<file path="config.mk">
export PLATFORM = asap7
export DESIGN_NAME = map_scan_scheduler
export DESIGN_NICKNAME = d
export VERILOG_FILES = /design/src/rtl/map_scan_pkg.sv /design/src/rtl/find_first_set_2d.sv /design/src/rtl/map_scan_onehot_encoder.sv /design/src/rtl/map_scan_scheduler.sv
export SDC_FILE = /design/constraint.sdc
export NUM_CORES = 1
export LEC_CHECK = 0
export ABC_AREA = 1
export CELL_PAD_IN_SITES_DETAIL_PLACEMENT = 2
export CELL_PAD_IN_SITES_GLOBAL_PLACEMENT = 2
export CORE_MARGIN = 1.2
export CORE_UTILIZATION = 44
export CORNER = BC
export CTS_CLUSTER_DIAMETER = 20
export DETAILED_ROUTE_END_ITERATION = 10
export DONT_BUFFER_PORTS = 1
export GPL_TIMING_DRIVEN = 0
export PLACE_DENSITY = 0.94
export SETUP_SLACK_MARGIN = 10.0
export SYNTH_ARGS = -nofsm -noshare
export SYNTH_HDL_FRONTEND = slang
export SYNTH_SLANG_ARGS = --single-unit
</file>
<file path="constraint.sdc">
# times in ps, capacitances in fF
create_clock -name Clk -period 840 [get_ports Clk]
set_input_delay 126 -clock Clk [delete_from_list [all_inputs] [get_ports Clk]]
set_output_delay 126 -clock Clk [all_outputs]
set_load 1 [all_outputs]
</file>
<file path="src/rtl/map_scan_pkg.sv">
// Shared types, default geometry and the one-hot to binary helper
// for the map scan scheduler.
package map_scan_pkg;

  typedef enum logic {
    IDLE = 1'b0,
    SCAN = 1'b1
  } ScanState_t;

  localparam int DEF_DATA_X_W = 7;
  localparam int DEF_DATA_Y_W = 5;
  localparam int ONEHOT_MAX_W = 64;

  // Only the low `width` bits take part; an all-zero input encodes to 0.
  function automatic logic [31:0] Onehot2Bin(input logic [ONEHOT_MAX_W-1:0] onehot,
                                             input int width);
    Onehot2Bin = '0;
    for (int i = 0; i < ONEHOT_MAX_W; i++) begin
      if (i < width && onehot[i]) Onehot2Bin = Onehot2Bin | 32'(i);
    end
  endfunction

endpackage

</file>
<file path="src/rtl/find_first_set_2d.sv">
// FindFirstSet2D: locates the first set bit of a 2D bitmap, lowest row first,
// then LSB first within that row; results are one-hot per dimension.
module FindFirstSet2D #(
  parameter int DATA_X_W = 7,
  parameter int DATA_Y_W = 5
) (
  input  logic [DATA_X_W-1:0] data [DATA_Y_W-1:0],
  output logic [DATA_X_W-1:0] first_x,
  output logic [DATA_Y_W-1:0] first_y,
  output logic                any_set
);

  logic found;

  // NOTE: every signal written here gets a default first so no latch is inferred.
  always_comb begin
    first_x = '0;
    first_y = '0;
    found   = 1'b0;
    for (int r = 0; r < DATA_Y_W; r++) begin
      if (!found && (|data[r])) begin
        first_y[r] = 1'b1;
        first_x    = data[r] & (~data[r] + DATA_X_W'(1));
        found      = 1'b1;
      end
    end
    any_set = found;
  end

endmodule

</file>
<file path="src/rtl/map_scan_onehot_encoder.sv">
// onehot_encoder: binary index of the single set bit of a one-hot vector.
module onehot_encoder
  import map_scan_pkg::*;
#(
  parameter int IN_W  = 7,
  parameter int OUT_W = 3
) (
  input  logic [IN_W-1:0]  onehot,
  output logic [OUT_W-1:0] bin
);

  assign bin = OUT_W'(Onehot2Bin(ONEHOT_MAX_W'(onehot), IN_W));

endmodule

</file>
<file path="src/rtl/map_scan_scheduler.sv">
// map_scan_scheduler: issues the coordinates of every set bit of a loaded
// bitmap in raster order, one per handshake, clearing each bit once issued.
module map_scan_scheduler
  import map_scan_pkg::*;
#(
  parameter  int DATA_X_W = DEF_DATA_X_W,
  parameter  int DATA_Y_W = DEF_DATA_Y_W,
  localparam int IDX_X_W  = (DATA_X_W > 1) ? $clog2(DATA_X_W) : 1,
  localparam int IDX_Y_W  = (DATA_Y_W > 1) ? $clog2(DATA_Y_W) : 1,
  localparam int CNT_W    = $clog2(DATA_X_W * DATA_Y_W + 1)
) (
  input  logic                Clk,
  input  logic                RstN,
  input  logic                MapValid,
  output logic                MapReady,
  input  logic [DATA_X_W-1:0] MapIn [DATA_Y_W-1:0],
  input  logic                Abort,
  output logic                CoordValid,
  input  logic                CoordReady,
  output logic [DATA_X_W-1:0] CoordX,
  output logic [DATA_Y_W-1:0] CoordY,
  output logic [IDX_X_W-1:0]  CoordXIdx,
  output logic [IDX_Y_W-1:0]  CoordYIdx,
  output logic                CoordLast,
  output logic                ScanDone,
  output logic [CNT_W-1:0]    IssuedCnt
);

  ScanState_t          state, state_nxt;
  logic [DATA_X_W-1:0] work_map [DATA_Y_W-1:0];
  logic [DATA_X_W-1:0] work_map_nxt [DATA_Y_W-1:0];
  logic [DATA_X_W-1:0] rest_map [DATA_Y_W-1:0];
  logic [CNT_W-1:0]    issued_cnt, issued_cnt_nxt;
  logic                scan_done, scan_done_nxt;
  logic [DATA_X_W-1:0] first_x;
  logic [DATA_Y_W-1:0] first_y;
  logic [IDX_X_W-1:0]  x_idx;
  logic [IDX_Y_W-1:0]  y_idx;
  logic                map_any, rest_any, map_in_any, handshake;

  FindFirstSet2D #(.DATA_X_W(DATA_X_W), .DATA_Y_W(DATA_Y_W)) FirstSet (
    .data    (work_map),
    .first_x (first_x),
    .first_y (first_y),
    .any_set (map_any)
  );

  onehot_encoder #(.IN_W(DATA_X_W), .OUT_W(IDX_X_W)) x_encoder (.onehot(first_x), .bin(x_idx));
  onehot_encoder #(.IN_W(DATA_Y_W), .OUT_W(IDX_Y_W)) y_encoder (.onehot(first_y), .bin(y_idx));

  // Working map with the current first bit removed; empty means it is the last one.
  always_comb begin
    rest_any   = 1'b0;
    map_in_any = 1'b0;
    for (int r = 0; r < DATA_Y_W; r++) begin
      rest_map[r] = work_map[r] & ~(first_y[r] ? first_x : '0);
      rest_any    = rest_any | (|rest_map[r]);
      map_in_any  = map_in_any | (|MapIn[r]);
    end
  end

  assign MapReady   = (state == IDLE);
  assign CoordValid = (state == SCAN) && map_any;
  assign CoordLast  = CoordValid && !rest_any;
  assign CoordX     = CoordValid ? first_x : '0;
  assign CoordY     = CoordValid ? first_y : '0;
  assign CoordXIdx  = CoordValid ? x_idx : '0;
  assign CoordYIdx  = CoordValid ? y_idx : '0;
  assign ScanDone   = scan_done;
  assign IssuedCnt  = issued_cnt;
  assign handshake  = CoordValid && CoordReady;

  always_comb begin
    state_nxt      = state;
    work_map_nxt   = work_map;
    issued_cnt_nxt = issued_cnt;
    scan_done_nxt  = 1'b0;
    case (state)
      IDLE: begin
        if (MapValid) begin
          work_map_nxt   = MapIn;
          issued_cnt_nxt = '0;
          if (map_in_any) state_nxt = SCAN;
          else            scan_done_nxt = 1'b1;
        end
      end
      SCAN: begin
        if (handshake) begin
          work_map_nxt   = rest_map;
          issued_cnt_nxt = issued_cnt + CNT_W'(1);
        end
        // Abort wins over the handshake for state, but the handshake still counts.
        if (Abort || !map_any || (handshake && CoordLast)) begin
          work_map_nxt  = '{default: '0};
          state_nxt     = IDLE;
          scan_done_nxt = 1'b1;
        end
      end
      default: state_nxt = IDLE;
    endcase
  end

  // NOTE: non-blocking assignments keep every register sampling pre-edge values.
  always_ff @(posedge Clk or negedge RstN) begin
    if (!RstN) begin
      state      <= IDLE;
      work_map   <= '{default: '0};
      issued_cnt <= '0;
      scan_done  <= 1'b0;
    end else begin
      state      <= state_nxt;
      work_map   <= work_map_nxt;
      issued_cnt <= issued_cnt_nxt;
      scan_done  <= scan_done_nxt;
    end
  end

endmodule

</file>
; After elaboration in Yosys (flattened, before gate mapping)
; Index checks and enable logic that the tools add are counted.
[word_totals]
regBits = 43
in_bits = 40
out_inout_bits = 28
[op_classes]
n_addsub = 6
eq_ne = 3
n_mux = 48
bitwise_logic = 29
reduce_logical = 33
[ops]
columns = op, n
row1 = $mux 35, 3
row2 = $reduce_or 7->1, 15
row3 = $mux 7, 11
row4 = $and 7x7->7, 10
row5 = $not 7->7, 10
row6 = $pmux 35 s2, 1
row7 = $add 7x1->7 const B, 5
row8 = $mux 3, 6
row9 = $mux 1, 17
row10 = $mux 6, 2
row11 = $pmux 6 s2, 1
row12 = $logic_and 1x1->1, 8
row13 = $mux 2, 4
row14 = $or 1x1->1, 8
row15 = $add 6x1->6 const B, 1
row16 = $logic_not 1->1, 6
row17 = $mux 5, 1
row18 = $pmux 1 s2, 2
row19 = $reduce_and 2->1, 2
row20 = $ne 3x1->1 const B, 1
row21 = $logic_or 1x1->1, 2
row22 = $ne 2x1->1 const B, 1
row23 = $ne 2x2->1 const B, 1
row24 = $not 1->1, 1

; Longest topological paths before layout
; Gate-level depths: netlist of run 1.
[depth]
depth_word = 28
mapped_depth = 19
mapped_depth_nobuf = 17

; Hierarchy
; Synthesis of run 1 repeated with hierarchy kept, for this count alone.
[hier_totals]
cells_unflattened = 569
area_unflattened_um2 = 68.322
[by_module_without_submodules]
columns = module, instances, cells_each, area_per_inst_um2, seq_area_each_um2
row1 = map_scan_scheduler, 1, 412, 54.208, 16.300
row2 = FindFirstSet2D, 1, 142, 12.772, 0.000
row3 = onehot_encoder at x_encoder, 1, 9, 0.831, 0.000
row4 = onehot_encoder at y_encoder, 1, 6, 0.510, 0.000

; Worst setup path before layout of run 1
; OpenSTA, ideal clock, no wires.
[synth_path]
path_kind = register -> output
from = register work_map[21] (netlist bit)
to = output port CoordLast
arrival_time_ps = 261.9
path_slack_ps = 452.1
path_stages_with_launch = 13
path_cell_list = DFFASRHQNx1 NAND2x1 NOR3x1 NAND3x1 INVx2 NOR2x2 NAND2x2 AND2x2 NOR2x1 NAND2x1 NOR2x1 AND5x1 AND3x1
[synth_between]
elab_chain_len = 16
elab_cells_between_ends = 40
classes_between = add/sub: 1 / mux: 11 / bitwise: 16 / reduce/logical: 12
[synth_rtl]
columns = element, line
row1 = start: declaration, map_scan_scheduler.sv:30  ; logic [DATA_X_W-1:0] work_map [DATA_Y_W-1:0];
row2 = start signal: assignment, map_scan_scheduler.sv:112  ; work_map <= work_map_nxt;
row3 = branches (longest 15 deep; another with $add 7x1->7), n/a
row4 = $logic_and 1x1->1 (*), map_scan_scheduler.sv:64  ; assign CoordLast = CoordValid && !rest_any;
row5 = end: declaration, map_scan_scheduler.sv:24  ; output logic CoordLast,
; Every way passes the cells marked *.

; Worst setup path after layout of run 1
[layout_path]
from = register work_map[7] (netlist bit)
to = output port CoordLast
[layout_between]
elab_chain_len = 22
elab_cells_between_ends = 50
classes_between = add/sub: 1 / mux: 17 / bitwise: 16 / reduce/logical: 16
[layout_rtl]
columns = element, line
row1 = branches (longest 21 deep; another with $add 7x1->7), n/a
row2 = $logic_and 1x1->1 (*), map_scan_scheduler.sv:64
; Marked as above.

==> qor.csv, run 1 <==
metric;value;unit
outcome;complete, no violations;
internal_power;0.190;mW
ys.flop_type;DFFASRHQNx1;
crit_slowest_cell;DFFASRHQNx1;
drive_gt1_share;18.6;%
setup_violations;0;
power_density;6020;nW/um^2
drt_iter0_drc;44;
grt_pass1_wl;2570;um
min-delay-path-class;register to register;
switchingPower;0.194;mW
clkTransAtPathRegs;21;ps
synth_warnings;1;
hpwl;1360;um
p_clk_share;13.6;%
crit_top_cell;NAND2x1;
use_m4;3.68;%
clock-sinks;43;
die_width;13.9;um
overflow;0;
hold_viol_final;0;
cp-end-kind;output port;
ant_nets;0;
final_nets;587;
die_area;194;sq um
core_area;130;sq um
synth_xor_xnor_area_share;0.548;%
clk_latency;45;ps
fp.dieH;13.9;um
yosys.area.top_type;DFFASRHQNx1;
first_global_vias;4509;
ir_drop;1.43;mV
nFillCells;910;
setup_tns;0;ps
grt_usage;10.7;%
htree_levels;2;
arrival;346;ps
cpPeakStageDelay;54;ps
top_usage_layer;M2;
drv_cap;0;
syn2layout_area_growth;8.84;%
fin_hold_ws;53.7;ps
start_util;45.1;%
worstPathCellList;NAND2x2, NOR2x1, NAND2x1, NAND2x1, INVx1, NAND2x1, AOI21x1, NAND2x1, NOR2x1, NAND2x1, NOR2x1, AND5x1, AND3x1;
ys_ff_latch;43;
p_sw_share;50.6;%
synth_cells;498;
n_antenna_cell;0;
period_minus_slack;472;ps
wirelength;1670;um
seq_area_frac_synth;27.8;%
power_frac_seq;28.7;%
post-route-drc-count;0;
yosys.area_share.simple;38.4;%
cts_resized;0;
async_flop_share;100;%
crit_fanout;8;
multi_input_area;36.9;sq um
num_rows;42;
io_pins;68;
synth_compound_area_share;24.0;%
vias;4548;
worst_pin_slew;59.7;ps
cts_setup_buffers;0;
detail_route.wl_per_cell;2.64;um
slew_headroom;81.3;%
leakagePower;33.5;nW
cp.required;714;ps
drt_pass1_iterations;4;
route.detailed.vias_per_inst;7.20;
io_buffer_count;0;
max_freq;2120;MHz
critical_path_class;register to output port;
yosys.area_share.adder;0;%
p_comb_share;57.7;%
routabilityCongestion;0.611;
report.final.slew_viol_count;0;
grt_max_degree;44;
syn_area_per_cell;0.118;sq um
cts_buffers;5;
start_kind;register;
gr-usage-m2;23.2;%
regArea;16.3;sq um
ctsHoldBuffers;0;
synth_comb_area_leader;simple AND/OR/NAND/NOR gates;
synthTopCellsByArea;DFFASRHQNx1 (28%), NAND2x1 (11%), AOI21x1 (10%), OAI21x1 (9.2%), AND2x2 (8.1%);
finalCritPeriodShare;56.1;%
grtUsagem3;22.6;%
synth.most_common_cell;NAND2x1;
netlist.area_leader.share;27.8;%
final_util;49.1;%
syn-cell-area;58.6;sq um
ys_types;35;
clockRootBuffer;BUFx4;
rsz0062_at_grt;false;
clk_path_buf_depth;2;
skew;3.44;ps
synth_commonest_cells;NAND2x1 (75), INVx1 (71), AND2x2 (54);
cts_tree;built;
## logic make-up (layout without fill, tap and decap cells)
kind of cell | Yosys count | in the layout
compound gates | 123 | 123
xor+xnor | 2 | 2
buf+inv | 92 | 100
flops | 43 | 43
other cells | 1 | 43
simple gates | 237 | 237
## final timing paths
path | cells past startpoint | startpoint | to | slack, ps
min in group asynchronous | 0 | RstN | work_map[32] | 61
setup / recovery | 13 | work_map[7] | CoordLast | 368
max in group asynchronous | 0 | RstN | work_map[11] | 763
hold / removal | 3 | IssuedCnt[3] | IssuedCnt[3] | 54
hold reg to reg | 3 | IssuedCnt[3] | IssuedCnt[3] | 54
setup reg to reg | 17 | work_map[21] | work_map[34] | 449
## cell type report
cell class | instances | share of cell area [%]
Buffer | 19 | 3.32
Clock buffer | 8 | 1.39
Inverter | 73 | 5.05
Multi-Input combinational cell | 362 | 57.9
Sequential cell | 43 | 25.6
Tap cell | 84 | 3.84
Tie cell | 43 | 2.95
## metal layers
metal | vias to the layer above | wire length, um
M1 | 1668 | -
M2 | 2576 | 605
M3 | 259 | 827
M4 | 45 | 177
M5 | 0 | 59
M6 | 0 | 0
M7 | - | 0
## flip-flops by register name (all words and copies together), names as in the netlist
signal / cells
ScanDone: 1
state: 1
work_map: 35
IssuedCnt: 6
## through the flow
step                power [mW]  instance area (sq um)  std cells  setup slack, ps
global placement         0.326                   62.9        624              431
global route             0.398                   63.8        632              355
detailed placement       0.332                   62.9        624              422
finish                   0.384                   63.8        632              368
CTS                      0.385                   63.8        632              371
floorplan                0.304                   60.4        540              452
## power by group through the flow
stage / sequential, mW / clock [mW] / combinational [mW]
floorplan: 0.109 / 0 / 0.195
global placement: 0.111 / 0 / 0.215
detailed placement: 0.112 / 0 / 0.220
CTS: 0.110 / 0.0532 / 0.221
global route: 0.112 / 0.0550 / 0.231
finish: 0.110 / 0.0524 / 0.221
## worst max-delay path, delay by kind of cell, from the launching register on
family / cells / cell delay (ps)
AO/OA/AOI/OAI: 1 / 13
buffers and inverters: 1 / 33
flip-flops: 1 / 54
AND/OR/NAND/NOR: 11 / 197
## cell usage in the layout (no fill, tap or decap), types with 9 or more instances in the layout
| cell | synthesis | final |
|---|---|---|
| AND2x2 | 54 | 54 |
| AND3x1 | 22 | 22 |
| AO21x1 | 14 | 14 |
| AOI21x1 | 50 | 50 |
| BUFx2 | 7 | 9 |
| DFFASRHQNx1 | 43 | 43 |
| INVx1 | 71 | 71 |
| NAND2x1 | 75 | 75 |
| NOR2x1 | 43 | 43 |
| OAI21x1 | 46 | 46 |
| OR4x1 | 10 | 10 |
| TIEHIx1 | 1 | 43 |
No activity file was read; power rests on OpenSTA's default activity.
==> run 2: changes to the inputs <==
Settings changed: CORE_UTILIZATION 44 to 37, PLACE_DENSITY 0.94 to 0.85.
Clock period 840 ps to 390 ps, I/O delays scaled along.
==> run 2 against run 1 <==
Count of clock-buffer cells in the layout is 2 lower. Final cell count is 5.4% higher. Setup slack worse by 350 ps.
==> qor.csv, run 2 (same netlist as run 1, synthesis figures left out) <==
metric;value;unit;change
whs_endpoint;IssuedCnt[5];;
timing.rr.start;work_map[9];;
num_rows;46;;+9.5%
r2r_slack;20;ps;-429 ps
clockRootBuffer;BUFx4;;
final_util;43.1;%;-6.0 points
fin_hold_ws;13.7;ps;-40.0 ps
regMostFlops;work_map;;
clk_latency;46;ps;about the same
vias;4659;;+2.4%
setup_violations;0;;unchanged
r2r_cells;18;;+1
die_width;15.0;um;+7.5%
layout_common_cells;INVx1 (70), NAND2x1 (70), AND2x2 (54);;
stdcell_count;666;;+5.4%
setup_tns;0;ps;unchanged
crit_top_cell;NOR2x1;;
htree_levels;2;;unchanged
cts_buffers;5;;unchanged
worst_pin_slew;161;ps;+102 ps
critical_path_class;register to output port;;
rsz0062_at_grt;true;;
power_density;13000;nW/um^2;+120%
crit_slowest_cell;DFFASRHQNx1;;
clk_path_buf_depth;2;;unchanged
leakagePower;36.6;nW;+9.4%
drt_iter0_drc;131;;+200%
crit_fanout;9;;+1
report.final.slew_viol_count;0;;unchanged
wirelength;1750;um;+4.7%
post-route-drc-count;0;;unchanged
grt_pass1_wl;2620;um;+2.0%
route.detailed.vias_per_inst;7.00;;-2.8%
cp-end-kind;output port;;
regToRegEndpoint;work_map[1];;
period_minus_slack;374;ps;
final_nets;613;;+4.4%
max_freq;2680;MHz;
dp_cells;632;;+1.3%
cpPeakStageDelay;55;ps;+2 ps
start_util;37.6;%;-7.5 points
routabilityCongestion;0.567;;-7.3%
clock-sinks;43;;unchanged
syn2layout_area_growth;14.5;%;
worstHoldStart;CoordReady;;
drv_cap;0;;unchanged
die_area;224;sq um;+16%
n_antenna_cell;0;;unchanged
arrival;315;ps;-30 ps
drt_pass1_iterations;4;;unchanged
ir_drop;2.86;mV;+100%
finalCritPeriodShare;95.8;%;
fp.dieH;15.0;um;+7.5%
skew;3.43;ps;-0.0106 ps
detail_route.wl_per_cell;2.62;um;-0.67%
slew_headroom;49.6;%;-32 points
clkTransAtPathRegs;21;ps;about the same
io_pins;68;;unchanged
drive_gt1_share;24.4;%;+5.8 points
min_path_cells;1;;-2
path_buf_inv;0;;-1
io_buffer_count;0;;unchanged
start_kind;register;;
grt_max_degree;44;;unchanged
largest_reg_flops;35;;unchanged
hold_viol_final;0;;unchanged
first_global_vias;4550;;+0.91%
cp.required;332;ps;-382 ps
ant_nets;0;;unchanged
min-delay-path-class;input pin to register;;
outcome;complete, no violations;;
worstPathCellList;NAND2x1, NOR2x1, NAND3x1, NOR2x2, NOR3x2, AOI21x1, NOR2x1, NAND2x1, NOR2x1, AND5x1, AND3x1;;
overflow;0;;unchanged
grt_usage;9.46;%;-1.3 points
hpwl;1380;um;+1.5%
path_delay_family;simple AND/OR/NAND/NOR gates;;
core_area;156;sq um;+20%
cts_tree;built;;
==> run 2: changes by cell type in the layout (fill, tap and decap cells not counted), moves of 4 or more <==
| cell | previous run | this run |
|---|---|---|
| NAND2x2 | 5 | 10 |
| NOR2x1 | 43 | 39 |
| NOR2x2 | 6 | 10 |
| NAND2x1 | 75 | 70 |
| BUFx3 | 5 | 29 |
==> run 2: timing repair <==
item / CTS / global route
hold endpoints to repair: 43 / 0
pin swaps: 1 / 4
hold buffers: 1 / 0
gates resized for setup: 6 / 6
setup buffers: 10 / 15
endpoints found under the setup margin: 11 / 33
==> run 2: power breakdown <==
part | leakage, nW | switching [mW] | internal [mW]
Clock | 0.663 | 0.0644 | 0.0459
Combinational | 31.2 | 0.336 | 0.196
Sequential | 4.74 | 0.0458 | 0.186
==> run 2: worst max-delay path by stage <==
stage / depth (start not counted) / slack (ps) / end / start
finish: 11 / 16 / CoordLast / work_map[28]
global route: 11 / 6 / CoordLast / work_map[28]
CTS: 11 / 11 / CoordLast / work_map[28]
detailed placement: 17 / 13 / work_map[1] / work_map[21]
global placement: 17 / 19 / work_map[12] / work_map[21]
floorplan: 17 / 52 / work_map[1] / work_map[21]
==> run 2: cell type report <==
| cell class | instances | area (sq um) |
|---|---|---|
| timing repair buffer | 26 | 2.32 |
| tie | 43 | 1.88 |
| buffer | 19 | 2.11 |
| inverter | 73 | 3.24 |
| clock inverter | 2 | 0.175 |
| tap | 92 | 2.68 |
| sequential | 43 | 16.3 |
| multi-input combinational | 362 | 37.7 |
| clock buffer | 6 | 0.685 |
| fill | 1043 | 88.5 |
==> run 2: metrics by stage <==
| stage | instance area, sq um | setup WS [ps] | total power, mW |
|---|---|---|---|
| finish | 67.1 | 16.3 | 0.875 |
| global route | 67.1 | 6.39 | 0.908 |
| global placement | 63.1 | 18.6 | 0.705 |
| detailed placement | 63.1 | 12.6 | 0.715 |
| CTS | 65.3 | 10.6 | 0.849 |
| floorplan | 60.4 | 52.0 | 0.655 |
==> run 2: per-layer routing <==
| layer | global-route usage (%) | part of all wire, % | vias to the layer above | wire (um) |
|---|---|---|---|---|
| M1 | - | - | 1718 | - |
| M2 | 20.8 | 37 | 2650 | 646 |
| M3 | 19.3 | 49 | 246 | 861 |
| M4 | 3.27 | 9.6 | 45 | 168 |
| M5 | 2.58 | 4.0 | 0 | 70 |
| M6 | 0 | 0 | 0 | 0 |
| M7 | 0 | 0 | - | 0 |
==> run 3: changes to the inputs <==
Settings changed: ABC_AREA 1 to 0, PLACE_DENSITY 0.85 to default, PLACE_DENSITY_LB_ADDON from default to 0.1.
==> run 3 against run 2 <==
Via count is 1.8% higher. Die area down 10%. Flip-flop and latch count stayed put. Non-clock buffer count down 1. Clock skew about the same. Global-route usage rose by 1.7 points. Sequential share of layout area increased by 3.7 points. Count of clock-buffer cells in the layout down 1. Final cell count decreased by 16%. Critical path type unchanged. Largest cell class unchanged. Highest routed layer unchanged.
==> qor.csv, run 3 <==
metric;value;unit;change
synth_warnings;1;;unchanged
power_density;11900;nW/um^2;-8.5%
clk_path_buf_depth;2;;unchanged
final_nets;515;;-16%
synth_cells;414;;-17%
synth.most_common_cell;INVx1;;
crit_fanout;10;;+1
die_area;202;sq um;-10%
period_minus_slack;372;ps;-1.46 ps
clkTransAtPathRegs;21;ps;about the same
report.final.slew_viol_count;0;;unchanged
p_comb_share;52.8;%;-8.1 points
layout_common_cells;INVx1 (56), DFFASRHQNx1 (43), TIEHIx1 (43);;
skew;3.42;ps;-0.0112 ps
power_frac_seq;32.6;%;+6.1 points
routabilityCongestion;0.635;;+12%
synthTopCellsByArea;DFFASRHQNx1 (32%), AND3x1 (6.6%), AO221x1 (6.5%), INVx1 (4.8%), AOI21x1 (4.5%);;
drt_pass1_iterations;4;;unchanged
switchingPower;0.316;mW;-29%
clk_latency;46;ps;about the same
rsz0062_at_grt;false;;
hold_viol_final;0;;unchanged
cp.required;332;ps;about the same
n_antenna_cell;0;;unchanged
fin_hold_ws;14.9;ps;+1.28 ps
largest_reg_flops;35;;unchanged
htree_levels;2;;unchanged
ys.flop_type;DFFASRHQNx1;;
worst_pin_slew;157;ps;-4.76 ps
clock-sinks;43;;unchanged
p_clk_share;14.6;%;+2.0 points
grt_usage;11.2;%;+1.7 points
netlist.area_leader.share;31.6;%;+3.8 points
dr.max_layer_used;M5;;
leakagePower;28.5;nW;-22%
outcome;complete, no violations;;
setup_tns;0;ps;unchanged
nFillCells;917;;-12%
io_pins;68;;unchanged
clockRootBuffer;BUFx4;;
critical_path_class;register to output port;;
internal_power;0.378;mW;-12%
max_freq;2690;MHz;+0.39%
regMostFlops;work_map;;
fp.dieH;14.2;um;-5.2%
start_kind;register;;
route.detailed.vias_per_inst;8.44;;+21%
drt_iter0_drc;151;;+15%
wl_m4;219;um;+30%
setup_violations;0;;unchanged
io_buffer_count;0;;unchanged
yosys.area.top_type;DFFASRHQNx1;;
syn_area_per_cell;0.125;sq um;+6.0%
syn-cell-area;51.6;sq um;-12%
wirelength;1860;um;+6.4%
seq_area_frac_synth;31.6;%;+3.8 points
cts_buffers;5;;unchanged
fin_area;58.2;sq um;-13%
core_area;136;sq um;-13%
finalCritPeriodShare;95.4;%;-0.38 points
start_util;37.9;%;+0.29 points
power;0.694;mW;-21%
min-delay-path-class;input pin to register;;
ant_nets;0;;unchanged
post_dp_cell_area;56.0;sq um;-11%
die_width;14.2;um;-5.2%
cp-end-kind;output port;;
post-route-drc-count;0;;unchanged
ys_types;35;;unchanged
detail_route.wl_per_cell;3.31;um;+26%
wl_m2;694;um;+7.4%
synth_commonest_cells;INVx1 (57), DFFASRHQNx1 (43), AND3x1 (39);;
grt_pass1_wl;2660;um;+1.6%
syn2layout_area_growth;12.7;%;
grt_max_degree;44;;unchanged
async_flop_share;100;%;unchanged
wl_m3;891;um;+3.5%
overflow;0;;unchanged
hpwl;1390;um;+0.62%
num_rows;43;;-6.5%
ir_drop;2.98;mV;+4.3%
arrival;314;ps;about the same
slew_headroom;51.1;%;+1.5 points
first_global_vias;4272;;-6.1%
cts_tree;built;;
drv_cap;0;;unchanged
final_common_cell;INVx1;;
ys_ff_latch;43;;unchanged
drive_gt1_share;26.7;%;+2.3 points
p_sw_share;45.6;%;-5.5 points
vias;4745;;+1.8%
==> run 3: cell types whose count changed after synthesis, moves of 14 or more <==
cell | previous run | this run
OA21x2 | 3 | 20
AND2x2 | 54 | 24
NAND2x1 | 75 | 7
OAI21x1 | 46 | 4
INVx1 | 71 | 57
AOI21x1 | 50 | 20
AND3x1 | 22 | 39
NOR2x1 | 43 | 22
BUFx2 | 7 | 24
AND4x1 | 5 | 21
AO221x1 | 1 | 23
==> run 3: worst paths after layout <==
path / start / to / slack [ps] / cells after the start
min in group asynchronous: RstN / work_map[18] / 38 / 1
worst max register to register: work_map[2] / work_map[11] / 46 / 11
max in group asynchronous: RstN / work_map[28] / 318 / 1
worst min register to register: IssuedCnt[2] / IssuedCnt[2] / 44 / 1
worst max-delay path: work_map[18] / CoordXIdx[0] / 18 / 8
worst min-delay path: MapIn[26] / work_map[26] / 15 / 1
==> run 3: power groups by stage <==
stage	sequential, mW	clock [mW]	combinational (mW)
3_5_place_dp	0.234	0	0.339
2_1_floorplan	0.226	0	0.294
6_report	0.226	0.101	0.366
4_1_cts	0.226	0.101	0.353
5_1_grt	0.229	0.105	0.381
3_3_place_gp	0.233	0	0.337
==> run 3: cell type report <==
type / instances / area [sq um] / area share, %
Timing Repair Buffer: 12 / 1.02 / 1.75
Inverter: 57 / 2.51 / 4.31
Sequential cell: 43 / 16.3 / 28.0
Clock buffer: 5 / 0.510 / 0.877
Tie cell: 43 / 1.88 / 3.23
Multi-Input combinational cell: 281 / 30.6 / 52.5
Buffer: 32 / 2.65 / 4.56
Clock inverter: 3 / 0.233 / 0.401
Tap cell: 86 / 2.51 / 4.31
==> run 3: worst max-delay path, cell delays in order, from the launching register on <==
cell and delay [ps]:
DFFASRHQNx1 60, AND4x1 35, AND2x2 22, BUFx2 24, AND4x1 30, AND3x1 33, AND4x1 26, OA21x2 20
OR3x1 15
==> run 3: layer usage <==
metal | track usage, % | up-vias
M3 | 22.3 | 338
M6 | 0 | 0
M4 | 4.01 | 53
M2 | 25.9 | 2730
M7 | 0 | -
M5 | 2.21 | 0
M1 | - | 1624
==> run 3: metrics by stage <==
step,instances,setup slack (ps),util (%)
floorplan,456,78.4,-
global placement,542,32.1,41.1
detailed placement,542,32.3,41.1
CTS,555,11.7,42.0
global route,562,9.87,42.8
finish,562,17.8,42.8
==> run 3: cells by family (layout without fill, tap and decap cells) <==
kind of cell    Yosys count  after routing  synth area share [%]
simple gates            156            156                  28.6
flops                    43             43                  31.6
other cells               1             43                0.0847
fa+ha+maj                 2              2                 0.508
xor+xnor                  1              1                 0.311
compound gates          122            122                  29.0
buf+inv                  89            109                  9.92
==> run 3: repair_timing <==
item / 4_1_cts / 5_1_grt
resized for setup: 4 / 5
gates cloned: 0 / 1
pin swaps: 0 / 2
setup endpoints to repair: 4 / 4
hold buffers: 1 / 0
setup buffers: 4 / 6
endpoints found under the hold margin: 43 / 0
